### config.mk
export PLATFORM = asap7
export DESIGN_NAME = spi_slave
export DESIGN_NICKNAME = d
export VERILOG_FILES = /design/src/rtl/spi_sync_edge.sv /design/src/rtl/spi_slave.sv
export SDC_FILE = /design/constraint.sdc
export NUM_CORES = 1
export LEC_CHECK = 0
export BUFFER_PORTS_ARGS = -buffer_cell BUFx4_ASAP7_75t_R
export CAP_MARGIN = 25
export CORE_ASPECT_RATIO = 1.25
export CORE_MARGIN = 2
export CORE_UTILIZATION = 62
export CORNER = TC
export DETAILED_ROUTE_END_ITERATION = 7
export PLACE_DENSITY = 0.93
export REMOVE_ABC_BUFFERS = 1
export SYNTH_ARGS = -nofsm -noshare
export SYNTH_HDL_FRONTEND = slang
export SYNTH_SLANG_ARGS = --single-unit
### constraint.sdc
# times in ps, capacitances in fF
create_clock -name clk_i -period 530 [get_ports clk_i]
set_input_delay 79.5 -clock clk_i [delete_from_list [all_inputs] [get_ports clk_i]]
set_output_delay 79.5 -clock clk_i [all_outputs]
set_load 1 [all_outputs]
### src/rtl/spi_sync_edge.sv
// Multi-flop synchroniser for one asynchronous input, with rise/fall strobes
// derived from the synchronised level and its one-cycle-delayed copy.
module spi_sync_edge #(
   parameter int   STAGES = 2,
   parameter logic INIT   = 1'b0
) (
   input  logic clk,
   input  logic rst,
   input  logic din,
   output logic level,
   output logic rise,
   output logic fall
);

   logic [STAGES-1:0] chain;
   logic              prev;

   always_ff @(posedge clk or posedge rst) begin
      if (rst) begin
         chain <= {STAGES{INIT}};
         prev  <= INIT;
      end else begin
         chain <= {chain[STAGES-2:0], din};
         prev  <= chain[STAGES-1];
      end
   end

   assign level = chain[STAGES-1];
   assign rise  = level & ~prev;
   assign fall  = ~level & prev;

endmodule

### src/rtl/spi_slave.sv
// SPI mode-0 slave front end: oversampled SCLK/CS_N/MOSI/DC, MSB-first byte
// deserialiser, and a one-byte holding register feeding the MISO shifter.
module spi_slave #(
   parameter int         SYNC_STAGES = 2,
   parameter logic [7:0] IDLE_BYTE   = 8'h00
) (
   input  logic       clk_i,
   input  logic       rst_i,
   input  logic       spi_sclk_i,
   input  logic       spi_cs_n_i,
   input  logic       spi_mosi_i,
   input  logic       spi_dc_i,
   output logic       spi_miso_o,
   output logic       spi_byte_vld_o,
   output logic [7:0] spi_byte_data_o,
   output logic       dc_o,
   input  logic       tx_byte_vld_i,
   input  logic [7:0] tx_byte_data_i
);

   logic sclk_lvl, sclk_rise, sclk_fall;
   logic cs_lvl, cs_rise, cs_fall;

   spi_sync_edge #(.STAGES(SYNC_STAGES), .INIT(1'b0)) u_sclk (
      .clk   (clk_i),
      .rst   (rst_i),
      .din   (spi_sclk_i),
      .level (sclk_lvl),
      .rise  (sclk_rise),
      .fall  (sclk_fall)
   );

   // cs_n resets to deasserted so that releasing reset never fakes an assertion
   spi_sync_edge #(.STAGES(SYNC_STAGES), .INIT(1'b1)) u_cs (
      .clk   (clk_i),
      .rst   (rst_i),
      .din   (spi_cs_n_i),
      .level (cs_lvl),
      .rise  (cs_rise),
      .fall  (cs_fall)
   );

   logic unused_edges;
   assign unused_edges = sclk_lvl | cs_rise;

   logic [SYNC_STAGES-1:0] mosi_sync, dc_sync;

   always_ff @(posedge clk_i or posedge rst_i) begin
      if (rst_i) begin
         mosi_sync <= '0;
         dc_sync   <= '0;
      end else begin
         mosi_sync <= {mosi_sync[SYNC_STAGES-2:0], spi_mosi_i};
         dc_sync   <= {dc_sync[SYNC_STAGES-2:0], spi_dc_i};
      end
   end

   logic       mosi, dc;
   logic       cs_act;
   logic [2:0] cnt;
   logic [7:0] rx_sr;
   logic [7:0] tx_sr;
   logic [7:0] hold_data;
   logic       hold_full;
   logic       byte_done;
   logic       byte_stb;
   logic       rx_en, load, shift;

   assign mosi   = mosi_sync[SYNC_STAGES-1];
   assign dc     = dc_sync[SYNC_STAGES-1];
   assign cs_act = ~cs_lvl;

   // CS assertion takes precedence over any SCLK edge seen in the same cycle
   always_comb begin
      rx_en = 1'b0;
      load  = 1'b0;
      shift = 1'b0;
      if (cs_act) begin
         if (cs_fall) begin
            load = 1'b1;
         end else begin
            rx_en = sclk_rise;
            load  = sclk_fall & byte_done;
            shift = sclk_fall & ~byte_done;
         end
      end
   end

   always_ff @(posedge clk_i or posedge rst_i) begin
      if (rst_i) begin
         cnt             <= 3'd0;
         rx_sr           <= 8'h00;
         tx_sr           <= 8'h00;
         hold_data       <= 8'h00;
         hold_full       <= 1'b0;
         byte_done       <= 1'b0;
         byte_stb        <= 1'b0;
         spi_byte_vld_o  <= 1'b0;
         spi_byte_data_o <= 8'h00;
         dc_o            <= 1'b0;
      end else begin
         byte_stb       <= 1'b0;
         spi_byte_vld_o <= byte_stb;

         if (!cs_act) begin
            cnt       <= 3'd0;
            rx_sr     <= 8'h00;
            byte_done <= 1'b0;
         end

         if (rx_en) begin
            rx_sr <= {rx_sr[6:0], mosi};
            cnt   <= cnt + 3'd1;
            if (cnt == 3'd7) begin
               spi_byte_data_o <= {rx_sr[6:0], mosi};
               dc_o            <= dc;
               byte_stb        <= 1'b1;
               byte_done       <= 1'b1;
            end
         end

         if (load) begin
            tx_sr     <= hold_full ? hold_data : IDLE_BYTE;
            hold_full <= 1'b0;
            byte_done <= 1'b0;
         end else if (shift) begin
            tx_sr <= {tx_sr[6:0], 1'b0};
         end

         // a strobe coinciding with a load lands in the holding register, not tx_sr
         if (tx_byte_vld_i) begin
            hold_data <= tx_byte_data_i;
            hold_full <= 1'b1;
         end
      end
   end

   assign spi_miso_o = cs_act & tx_sr[7];

endmodule
## Word level (Yosys, flattened, before mapping)

Index checks and enable logic that the tools add are counted.

- Add/sub/neg operators: 1
- Equality and inequality tests: 1
- Bitwise operators: 10
- Reduce and logical (&&, ||, !) cells: 4
- Multiplexer cells: 21

Operators by type and width:

| kind | count |
|---|---|
| two-way mux 8 bit | 3 |
| two-way mux 1 bit | 14 |
| two-way mux 7 bit | 2 |
| AND 1 bit | 6 |
| two-way mux 3 bit | 2 |
| nonzero test 2 bit | 3 |
| NOT 1 bit | 4 |
| adder 3 x 1 -> 3 bit (second input constant) | 1 |
| == test 3 bit (second input constant) | 1 |
| AND reduction 2 bit | 1 |

- Output and inout port bits: 11
- Bits of input ports: 15
- Logic and storage cells: 53
- Bits in registers: 49

## Depth between registers and ports, before layout

Gate-level depths: netlist of run 1.

- Word-level depth: 7
- Gate-level depth with buffers: 5
- Depth with buffers taken out: 4

## By module

A second synthesis of run 1 with hierarchy kept.

- Cell total of the unflattened synthesis: 213
- Area total of the unflattened synthesis: 33.315 sq um

By module, submodules not included:

| module | area each (sq um) | cells an instance | instances | seq. area each (sq um) |
|---|---|---|---|---|
| spi_slave | 30.137 | 195 | 1 | 16.300 |
| spi_sync_edge | 1.589 | 9 | 2 | 1.137 |

## Worst setup path after synthesis of run 1

No wires, ideal clock.

- Path kind: reg2reg
- From: register cnt[0]
- To: register dc_o
- Path buffers: 1
- Required time: 504.7 ps
- Period minus slack after synthesis: 248.6 ps
- Setup slack: 281.4 ps
- Data arrival time: 223.3 ps
- Cell stages (with the launch flop): 6
- Cells stage by stage: DFFASRHQNx1 -> OR3x1 -> OR5x1 -> BUFx3 -> AND2x2 -> AOI21x1

- Longest elaborated chain between the ends: 2

Ends and longest elaborated chain:

| element | RTL line | RTL |
|---|---|---|
| start: declaration | spi_slave.sv:60 | `logic [2:0] cnt;` |
| start signal: assignment | spi_slave.sv:113 | `cnt <= cnt + 3'd1;` |
| == test 3 bit | spi_slave.sv:114 | `if (cnt == 3'd7) begin` |
| AND reduction 2 bit (no line) | - |  |
| end signal: assignment | spi_slave.sv:100 | `dc_o <= 1'b0;` |
| end signal: assignment | spi_slave.sv:116 | `dc_o <= dc;` |
| end: declaration | spi_slave.sv:16 | `output logic dc_o,` |

No other way between the ends.
A chain may end at the register's enable or synchronous reset.

## Worst setup path after layout of run 1

- From: register u_cs.chain[1]
- To: output spi_miso_o

- Longest elaborated chain between the ends: 2

Ends and longest elaborated chain:

| element | RTL line | RTL |
|---|---|---|
| start: declaration | spi_sync_edge.sv:15 | `logic [STAGES-1:0] chain;` |
| start signal: assignment | spi_sync_edge.sv:20 | `chain <= {STAGES{INIT}};` |
| start signal: assignment | spi_sync_edge.sv:23 | `chain <= {chain[STAGES-2:0], din};` |
| NOT 1 bit | spi_slave.sv:71 | `assign cs_act = ~cs_lvl;` |
| AND 1 bit | spi_slave.sv:138 | `assign spi_miso_o = cs_act & tx_sr[7];` |
| end: declaration | spi_slave.sv:13 | `output logic spi_miso_o,` |

No other way between the ends.

==> reports/metrics.csv, run 1 <==
stage,metric,value,unit
outcome,status,finished clean,
min_path,hold endpoint,u_cs.chain[0],
pwr,Overall Power,0.0001765,W
die,FP Rows,28,
pwr,Comb pwr share,0.126,
routing,drc violations,0,
place,I/O Buffers,25,
global_route,total track usage,0.04961,
worst_setup_path,Setup crit start kind,flop,
clock_network,CTS Buf Count,5,
clock_network,Post-CTS Setup Repair Bufs,0,
pwr,switching part of the total,0.2885,
min_path,worst hold stages,1,
clock_network,post-CTS sizing,0,
cells_and_area,Final Cell Area,37.02,um2
timing,Final Max Tran Viols,0,
cells_and_area,share of layout cells above drive strength 1,0.2581,
global_route,number of global-route vias before repair,1702,
die,I/O pin cnt,26,
cells_and_area,FF/Latch Area,18.57,um2
clock_network,Clock Tree Root,BUFx2,
min_path,Hold Path Class,in -> reg,
yosys,Synth top area share,0.6110,
timing,setup TNS,0,ps
die,Die Ht,11.83,um
yosys,"Seq/Total Area, Yosys",0.6110,
clock_network,TritonCTS clock tree,done,
routing,Antenna Nets Post-Route,0,
yosys,most instantiated cells after synthesis,"DFFASRHQNx1, INVx1, AND2x2, OA21x2, OAI21x1",
die,Initial Util,0.6475,
global_route,largest net degree at the start of global routing,50,
worst_setup_path,CP max stage cell,DFFASRHQNx1,
worst_setup_path,Buf/Inv on CP,2,
clock_network,CTS Buffer Depth,2,
timing,Slew HR,0.2696,
yosys,Yosys top cell by area,DFFASRHQNx1,
timing,final setup violation count,0,
yosys,Gate Count Post-Synth,175,
cells_and_area,Syn-to-layout area delta,21.78,%
cells_and_area,footprint of the multi-input gates,9.973,um2
pwr,share of power burned in registers,0.523,
yosys,Yosys reg bits,49,
worst_setup_path,Worst R2R Setup Slack,181,ps
timing,fmax,2608,MHz
timing,final hold vios,0,
worst_setup_path,critical path class,reg -> out,
worst_setup_path,cell family with most CP delay,flip-flops,
timing,Tcrit/Tclk final,0.7236,
global_route,first-pass GRT wire length,787,um
clock_network,clock slew at reported path FFs,40,ps
yosys,top_reg_cell synth,DFFASRHQNx1,
timing,fin crit period,383.5,ps
routing,Vias,1885,
routing,DRT iter0 DRCs,35,
pwr,Switch Pwr,0.00005091,W
global_route,total grt overflow,0,
place,Final HPWL DP,361,um
die,core area,46.95,um2
cells_and_area,layout net count,262,
min_path,Hold Startpoint,spi_cs_n_i,
clock_network,H-tree depth,2,
pwr,Power per Cell Area,4767,nW/um2
worst_setup_path,Crit path depth,3,
die,full die area,121.4,um2
job,max-capacitance violation count,0,
worst_setup_path,crit-path max FO,20,
yosys,Yosys warning total,1,
yosys,"Distinct cells, synth",22,
pwr,Peak VDD IR,1.153,mV
worst_setup_path,Critical Path AT,304,ps
die,Die X,10.26,um
timing,unrepaired setup endpoints after global routing,false,
worst_setup_path,"Largest stage delay, worst path",114,ps
pwr,P_int,0.0001255,W
worst_setup_path,Reg-to-Reg End,byte_stb,
worst_setup_path,R2R Path Start,u_cs.chain[1],
worst_setup_path,Worst Path Required,451,ps
yosys,most frequent cell after synthesis,DFFASRHQNx1,
worst_setup_path,CP endpoint kind,output pin,
cells_and_area,Inserted Diodes,0,
cells_and_area,filler instances,200,
place,GPL Wtd Cong,0.5075,
pwr,LEAKAGE,23.56,nW
timing,Setup Skew,5.141,ps
clock_network,# clock sinks,49,
yosys,Post-Synthesis Cell Area,30.40,um2
routing,post-DR vias/cell,6.201,
timing,Worst-Margin Slew,233.7,ps
place,Placement Cell Area,36.10,um2
pwr,Clock Power Share,0.352,
yosys,asr flop ratio synth,1.000,
routing,DR WL/cell,1.576,um
worst_setup_path,crit-path cells,INVx1 > NOR2x1 > BUFx4,
clock_network,Hold Buf Count CTS,0,
yosys,"Avg Cell Area, Syn",0.1737,um2
clock_network,Clock Latency Late Sink,56,ps
yosys,top post-synthesis cells by area,"DFFASRHQNx1, AOI221x1, OAI21x1, INVx1, AOI21x1",
routing,WL final,479,um
routing,drt first pass iters,2,
worst_setup_path,FF-to-FF path depth,3,
==> cell usage in the layout, fill, tap and decap left out, types with 8 or more instances in the layout <==
| cell type | Yosys | routed |
|---|---|---|
| TIEHIx1 | 1 | 49 |
| AND4x1 | 8 | 8 |
| BUFx4 | 0 | 25 |
| INVx1 | 25 | 24 |
| OR3x1 | 8 | 8 |
| AND2x2 | 10 | 10 |
| DFFASRHQNx1 | 49 | 49 |
| NAND2x1 | 9 | 9 |
| OAI21x1 | 10 | 10 |
| OA21x2 | 10 | 10 |
| AOI21x1 | 9 | 9 |
==> per-layer routing <==
metal | GRT usage | wire length [um]
M6 | 0 | 0
M2 | 0.09160 | 151
M3 | 0.1133 | 270
M5 | 0.01442 | 11
M4 | 0.02101 | 46
M7 | 0 | 0
==> worst reg2reg max path: stages (launching register included) <==
cell and delay (ps):
DFFASRHQNx1 116, INVx1 70, OR5x1 90, INVx2 49
==> metrics by stage <==
step                  util  instances  setup WS (ps)  hold WS [ps]
global placement    0.7689        296          192.9         46.72
floorplan                -        215          218.2         46.63
detailed placement  0.7689        296          184.9         47.38
global route        0.7885        304          133.1         18.82
finish              0.7885        304          146.5         23.86
CTS                 0.7885        304          146.9         22.60
==> logic make-up (layout without fill, tap and decap cells) <==
group                  after synthesis  in the layout  share of synthesized area
AO/OA/AOI/OAI                       49             49                     0.2038
buffers and inverters               35             60                    0.05947
other                                1             49                   0.001439
AND/OR/NAND/NOR                     41             41                     0.1242
flip-flops                          49             49                     0.6110
==> flip-flops by register name, indices dropped and copies added, names as in the netlist, 3 cells and up <==
register and flops:
spi_byte_data_o 8, hold_data 8, rx_sr 7, cnt 3, tx_sr 8
==> final cells by class <==
| class | instances | share of cell area |
|---|---|---|
| clock buffers | 8 | 0.02481 |
| inverters | 27 | 0.03308 |
| repair buffers | 25 | 0.06892 |
| tie cells | 49 | 0.05790 |
| multi-input cells | 90 | 0.2694 |
| well taps | 56 | 0.04411 |
| flip-flops and latches | 49 | 0.5018 |
==> worst max path at each step <==
stage | start | end | slack, ps
after floorplan | u_cs.chain[1] | dc_o | 218
after global placement | u_cs.chain[1] | byte_stb | 193
after detailed placement | u_cs.chain[1] | byte_stb | 185
after CTS | u_cs.chain[1] | spi_miso_o | 147
after global routing | u_cs.chain[1] | spi_miso_o | 133
final | u_cs.chain[1] | spi_miso_o | 147
==> power by group through the flow <==
stage	Clock, W	Combinational [W]	Sequential (W)
after floorplan	0	0.0000169	0.0000940
after global placement	0	0.0000215	0.0000948
after detailed placement	0	0.0000218	0.0000950
after CTS	0.0000627	0.0000219	0.0000922
after global routing	0.0000659	0.0000234	0.0000927
final	0.0000621	0.0000221	0.0000922
Note: power is estimated with default switching activity, not from simulation.
==> run 2: changes to the inputs <==
--- a/config.mk
+++ b/config.mk
@@ -9,10 +9,10 @@
 export CAP_MARGIN = 25
 export CORE_ASPECT_RATIO = 1.25
 export CORE_MARGIN = 2
-export CORE_UTILIZATION = 62
+export CORE_UTILIZATION = 58
 export CORNER = TC
 export DETAILED_ROUTE_END_ITERATION = 7
-export PLACE_DENSITY = 0.93
+export PLACE_DENSITY = 0.89
 export REMOVE_ABC_BUFFERS = 1
 export SYNTH_ARGS = -nofsm -noshare
 export SYNTH_HDL_FRONTEND = slang
==> constraint.sdc (replaced) <==
# times in ps, capacitances in fF
create_clock -name clk_i -period 390 [get_ports clk_i]
set_input_delay 58.5 -clock clk_i [delete_from_list [all_inputs] [get_ports clk_i]]
set_output_delay 58.5 -clock clk_i [all_outputs]
set_load 1 [all_outputs]
==> reports/metrics.csv, run 2 (synthesis gave the netlist of run 1 again) <==
stage,metric,value,unit,change
outcome,status,finished clean,,
pwr,share of power burned in registers,0.556,,+0.033
worst_setup_path,crit-path max FO,13,,-35%
routing,Antenna Nets Post-Route,0,,unchanged
worst_setup_path,Setup crit start kind,flop,,
place,Placement Cell Area,36.33,um2,+0.65%
cells_and_area,Largest regs,"hold_data: 8 flops, spi_byte_data_o: 8 flops, tx_sr: 8 flops",,
worst_setup_path,critical path class,reg -> out,,
cells_and_area,most frequent cells in the layout,"DFFASRHQNx1, TIEHIx1, BUFx4",,
global_route,number of global-route vias before repair,1753,,+3.0%
timing,Worst-Margin Slew,143.2,ps,-90.54 ps
die,Die Ht,12.09,um,+2.2%
cells_and_area,Post-Layout Cell Count,312,,+2.6%
timing,final hold vios,0,,unchanged
die,full die area,126.7,um2,+4.4%
worst_setup_path,Critical Path AT,238,ps,-66 ps
pwr,Comb pwr share,0.142,,+0.016
timing,fin crit period,296.0,ps,
clock_network,Clock Tree Root,BUFx2,,
routing,drc violations,0,,unchanged
routing,Vias,1871,,-0.74%
routing,DR WL/cell,1.510,um,-4.2%
place,Final HPWL DP,362.4,um,+0.39%
clock_network,Post-CTS Setup Repair Bufs,0,,unchanged
cells_and_area,FF/Latch Area,18.57,um2,unchanged
clock_network,CTS Buf Count,5,,unchanged
timing,unrepaired setup endpoints after global routing,false,,
place,dpl cells,300,,+1.4%
routing,WL final,471,um,-1.7%
die,I/O pin cnt,26,,unchanged
clock_network,# clock sinks,49,,unchanged
die,FP Rows,29,,+3.6%
clock_network,clock slew at reported path FFs,47,ps,+7 ps
cells_and_area,share of layout cells above drive strength 1,0.2756,,+0.01753
routing,post-DR vias/cell,5.997,,-3.3%
pwr,P_int,0.0001476,W,+18%
pwr,switching part of the total,0.3389,,+0.05043
timing,setup TNS,0,ps,unchanged
cells_and_area,Syn-to-layout area delta,22.54,%,
timing,final setup violation count,0,,unchanged
place,I/O Buffers,25,,unchanged
global_route,largest net degree at the start of global routing,32,,-36%
routing,drt first pass iters,2,,unchanged
min_path,Hold Path Class,in -> reg,,
timing,Tcrit/Tclk final,0.7590,,
timing,Final Max Tran Viols,0,,unchanged
pwr,Peak VDD IR,1.345,mV,+17%
pwr,Overall Power,0.0002233,W,+27%
routing,DRT iter0 DRCs,83,,+140%
global_route,total track usage,0.04774,,-0.001863
pwr,Clock Power Share,0.302,,-0.050
pwr,Power per Cell Area,5993,nW/um2,+26%
die,Die X,10.48,um,+2.1%
job,max-capacitance violation count,0,,unchanged
pwr,LEAKAGE,23.56,nW,unchanged
cells_and_area,Inserted Diodes,0,,unchanged
cells_and_area,filler instances,234,,+17%
timing,Setup Skew,7.023,ps,+1.882 ps
timing,Slew HR,0.5526,,+0.2829
worst_setup_path,CP endpoint kind,output pin,,
cells_and_area,footprint of the multi-input gates,9.973,um2,unchanged
clock_network,CTS Buffer Depth,2,,unchanged
die,core area,49.89,um2,+6.3%
cells_and_area,Final Cell Area,37.25,um2,+0.63%
global_route,first-pass GRT wire length,805,um,+2.3%
cells_and_area,layout net count,268,,+2.3%
clock_network,TritonCTS clock tree,done,,
clock_network,H-tree depth,2,,unchanged
global_route,total grt overflow,0,,unchanged
die,Initial Util,0.6093,,-0.03822
clock_network,Clock Latency Late Sink,59,ps,+4 ps
timing,fmax,3378,MHz,
worst_setup_path,Worst Path Required,332,ps,-119 ps
pwr,Switch Pwr,0.00007567,W,+49%
cells_and_area,Layout Utilization,0.7466,,-0.04187
place,GPL Wtd Cong,0.5167,,+1.8%
-- run 2: metal layers --
| layer | vias to the layer above | GRT usage | wire [um] |
|---|---|---|---|
| M1 | 702 | - | - |
| M2 | 1065 | 0.09344 | 159 |
| M3 | 88 | 0.09836 | 252 |
| M4 | 16 | 0.02498 | 43 |
| M5 | 0 | 0.01694 | 15 |
| M6 | 0 | 0 | 0 |
| M7 | - | 0 | 0 |
-- run 2: worst paths after layout --
kind                            cells past startpoint            endpoint          start  slack [ps]
worst max-delay path                                3          spi_miso_o  u_cs.chain[1]          94
worst min-delay path                                2          dc_sync[0]       spi_dc_i          15
worst max register to register                      4  spi_byte_data_o[3]  u_cs.chain[1]         113
worst min register to register                      1          dc_sync[1]     dc_sync[0]          45
max in group asynchronous                           3            tx_sr[5]          rst_i         266
min in group asynchronous                           2          dc_sync[1]          rst_i          25
-- run 2: power groups by stage --
stage	Clock, W	Combinational, W	Sequential (W)
finish	0.0000673	0.0000318	0.000124
global route	0.0000723	0.0000339	0.000125
CTS	0.0000674	0.0000316	0.000124
detailed placement	0	0.0000309	0.000128
global placement	0	0.0000304	0.000128
floorplan	0	0.0000230	0.000128
-- run 2: timing repair --
action / CTS / global route
resized for setup: 0 / 0
endpoints found under the hold margin: 4 / 0
hold buffers: 4 / 0
-- run 2: area by class of cell --
cell class	instances	share of cell area
clock inverter	3	0.007045
tap	58	0.04540
sequential	49	0.4986
timing repair buffer	31	0.08102
clock buffer	5	0.009785
tie	49	0.05753
inverter	27	0.03288
multi-input combinational	90	0.2677
-- run 2: worst max-delay path: stages (launching register included) --
cell	delay, ps
DFFASRHQNx1	71
INVx1	49
NOR2x1	27
BUFx4	32
-- run 2: stage by stage --
step | hold WS [ps] | setup WS (ps)
after floorplan | 46.63 | 78.18
after global placement | 46.77 | 125.8
after detailed placement | 47.50 | 119.0
after CTS | 14.45 | 93.09
after global routing | 9.807 | 81.09
final | 15.19 | 93.98
==> run 3: changes to the inputs <==
==> constraint.sdc (replaced) <==
# times in ps, capacitances in fF
create_clock -name clk_i -period 300 [get_ports clk_i]
set_input_delay 45 -clock clk_i [delete_from_list [all_inputs] [get_ports clk_i]]
set_output_delay 45 -clock clk_i [all_outputs]
set_load 1 [all_outputs]
==> reports/metrics.csv, run 3 (synthesis gave the netlist of run 1 again) <==
stage,metric,value,unit,change
worst_setup_path,R2R Path Start,cnt[0],,
clock_network,H-tree depth,2,,unchanged
timing,unrepaired setup endpoints after global routing,false,,
worst_setup_path,critical path class,reg -> reg,,
global_route,largest net degree at the start of global routing,27,,-16%
routing,post-DR vias/cell,6.032,,+0.58%
clock_network,clock slew at reported path FFs,47,ps,about the same
min_path,Hold Path Class,in -> reg,,
timing,fmax,3625,MHz,
routing,DRT iter0 DRCs,98,,+18%
timing,Final Max Tran Viols,0,,unchanged
timing,final setup violation count,0,,unchanged
global_route,number of global-route vias before repair,1826,,+4.2%
worst_setup_path,FF-to-FF path depth,3,,-1
cells_and_area,Layout Utilization,0.7542,,+0.007598
die,full die area,126.7,um2,unchanged
worst_setup_path,cell family with most CP delay,simple AND/OR/NAND/NOR gates,,
worst_setup_path,Setup crit start kind,flop,,
timing,setup slack after layout,24.10,ps,-69.88 ps
min_path,worst hold stages,2,,unchanged
routing,Antenna Nets Post-Route,0,,unchanged
cells_and_area,most frequent cells in the layout,"DFFASRHQNx1, TIEHIx1, BUFx4",,
pwr,Overall Power,0.0002907,W,+30%
cells_and_area,Largest regs,"hold_data: 8 flops, spi_byte_data_o: 8 flops, tx_sr: 8 flops",,
outcome,status,finished clean,,
timing,Setup Skew,6.777,ps,-0.2461 ps
worst_setup_path,Crit. Startpoint,cnt[0],,
cells_and_area,layout net count,273,,+1.9%
routing,DR top layer,M5,,
global_route,first-pass GRT wire length,839,um,+4.2%
place,Placement Cell Area,36.42,um2,+0.24%
routing,Vias,1912,,+2.2%
clock_network,Post-CTS Setup Repair Bufs,0,,unchanged
place,dpl cells,301,,+0.33%
place,pre-CTS WS,29.16,ps,-89.83 ps
place,GPL Wtd Cong,0.5194,,+0.52%
routing,M2 Routed Length,156,um,-1.9%
routing,M3 WL,278,um,+10%
pwr,Peak VDD IR,2.233,mV,+66%
cells_and_area,Post-Layout Cell Count,317,,+1.6%
place,I/O Buffers,25,,unchanged
die,Initial Util,0.6093,,unchanged
worst_setup_path,CP max stage cell,DFFASRHQNx1,,
clock_network,Clock Tree Root,BUFx2,,
cells_and_area,Final Cell Area,37.63,um2,+1.0%
job,max-capacitance violation count,0,,unchanged
die,Die X,10.48,um,unchanged
timing,Slew HR,0.5606,,+0.008003
die,I/O pin cnt,26,,unchanged
timing,fin crit period,275.9,ps,
cells_and_area,share of layout cells above drive strength 1,0.2896,,+0.01398
die,Die Ht,12.09,um,unchanged
worst_setup_path,Critical Path AT,310,ps,+73 ps
worst_setup_path,crit-path cells,OR3x1 > OR5x1 > INVx2,,
cells_and_area,Inserted Diodes,0,,unchanged
worst_setup_path,Crit path depth,3,,unchanged
global_route,total track usage,0.04945,,+0.001708
cells_and_area,filler instances,229,,-2.1%
clock_network,# clock sinks,49,,unchanged
routing,DR WL/cell,1.565,um,+3.6%
die,core area,49.89,um2,unchanged
cells_and_area,Syn-to-layout area delta,23.79,%,
worst_setup_path,CP endpoint kind,flop,,
place,Final HPWL DP,365.7,um,+0.91%
worst_setup_path,crit-path max FO,11,,-2
clock_network,CTS Buf Count,5,,unchanged
worst_setup_path,Worst R2R Setup Slack,24,ps,-89 ps
clock_network,TritonCTS clock tree,done,,
worst_setup_path,"Largest stage delay, worst path",86,ps,+15 ps
routing,drt first pass iters,4,,+2
worst_setup_path,Reg-to-Reg End,byte_stb,,
worst_setup_path,Worst Path Required,334,ps,+3 ps
routing,routed wl M4,44,um,+2.3%
worst_setup_path,Buf/Inv on CP,1,,-1
timing,final hold vios,0,,unchanged
clock_network,Clock Latency Late Sink,58,ps,about the same
worst_setup_path,crit path to,byte_stb,,
timing,Tcrit/Tclk final,0.9197,,
clock_network,CTS Buffer Depth,2,,unchanged
routing,drc violations,0,,unchanged
global_route,total grt overflow,0,,unchanged
routing,WL final,496,um,+5.3%
timing,Worst-Margin Slew,140.6,ps,-2.561 ps
pwr,Power per Cell Area,7724,nW/um2,+29%
die,FP Rows,29,,unchanged
pwr,LEAKAGE,23.93,nW,+1.6%
[run 3: changes by cell type in the layout (fill, tap and decap cells not counted)]
cell   change
BUFx2      +4
BUFx3      +1
INVx3      -1
INVx4      +1
INVx5      +1
INVx6      -1
[run 3: worst min-delay path by stage]
stage | from | endpoint | slack [ps]
5_1_grt | tx_byte_data_i[7] | hold_data[7] | 2
3_3_place_gp | mosi_sync[0] | mosi_sync[1] | 47
3_5_place_dp | u_sclk.chain[0] | u_sclk.chain[1] | 47
4_1_cts | spi_mosi_i | mosi_sync[0] | 2
2_1_floorplan | spi_dc_i | dc_sync[0] | 35
6_report | tx_byte_data_i[7] | hold_data[7] | 6
[run 3: power by group]
part | internal [W] | switching [W]
Sequential | 0.000151 | 0.0000107
Clock | 0.0000225 | 0.0000638
Combinational | 0.0000193 | 0.0000233
Total | 0.000193 | 0.0000978
[run 3: area by class of cell]
cell class | count | area (um2) | share of cell area
Sequential cell | 49 | 18.57 | 0.4936
Multi-Input combinational cell | 90 | 9.973 | 0.2650
Timing Repair Buffer | 36 | 3.397 | 0.09028
Tie cell | 49 | 2.143 | 0.05695
Tap cell | 58 | 1.691 | 0.04494
Inverter | 27 | 1.225 | 0.03255
Clock buffer | 5 | 0.3645 | 0.009686
Clock inverter | 3 | 0.2624 | 0.006974
[run 3: per-layer routing]
layer,global-route usage,up-vias
M5,0.01374,0
M6,0,0
M2,0.09383,1073
M7,0,-
M4,0.02151,17
M1,-,712
M3,0.1105,110
[run 3: timing repair]
item                      4_1_cts  5_1_grt
hold endpoints to repair        4        4
gates resized for setup         0        0
hold buffers                    4        4
[run 3: through the flow]
| stage | setup TNS [ps] | hold WS [ps] |
|---|---|---|
| after floorplan | -133.2 | 34.62 |
| after global placement | 0 | 46.66 |
| after detailed placement | 0 | 46.97 |
| after CTS | 0 | 2.039 |
| after global routing | 0 | 2.102 |
| final | 0 | 6.218 |
[run 3: worst reg2reg max path, stage by stage (launching register included)]
cell and delay, ps:
DFFASRHQNx1 86, OR3x1 40, OR5x1 78, INVx2 48
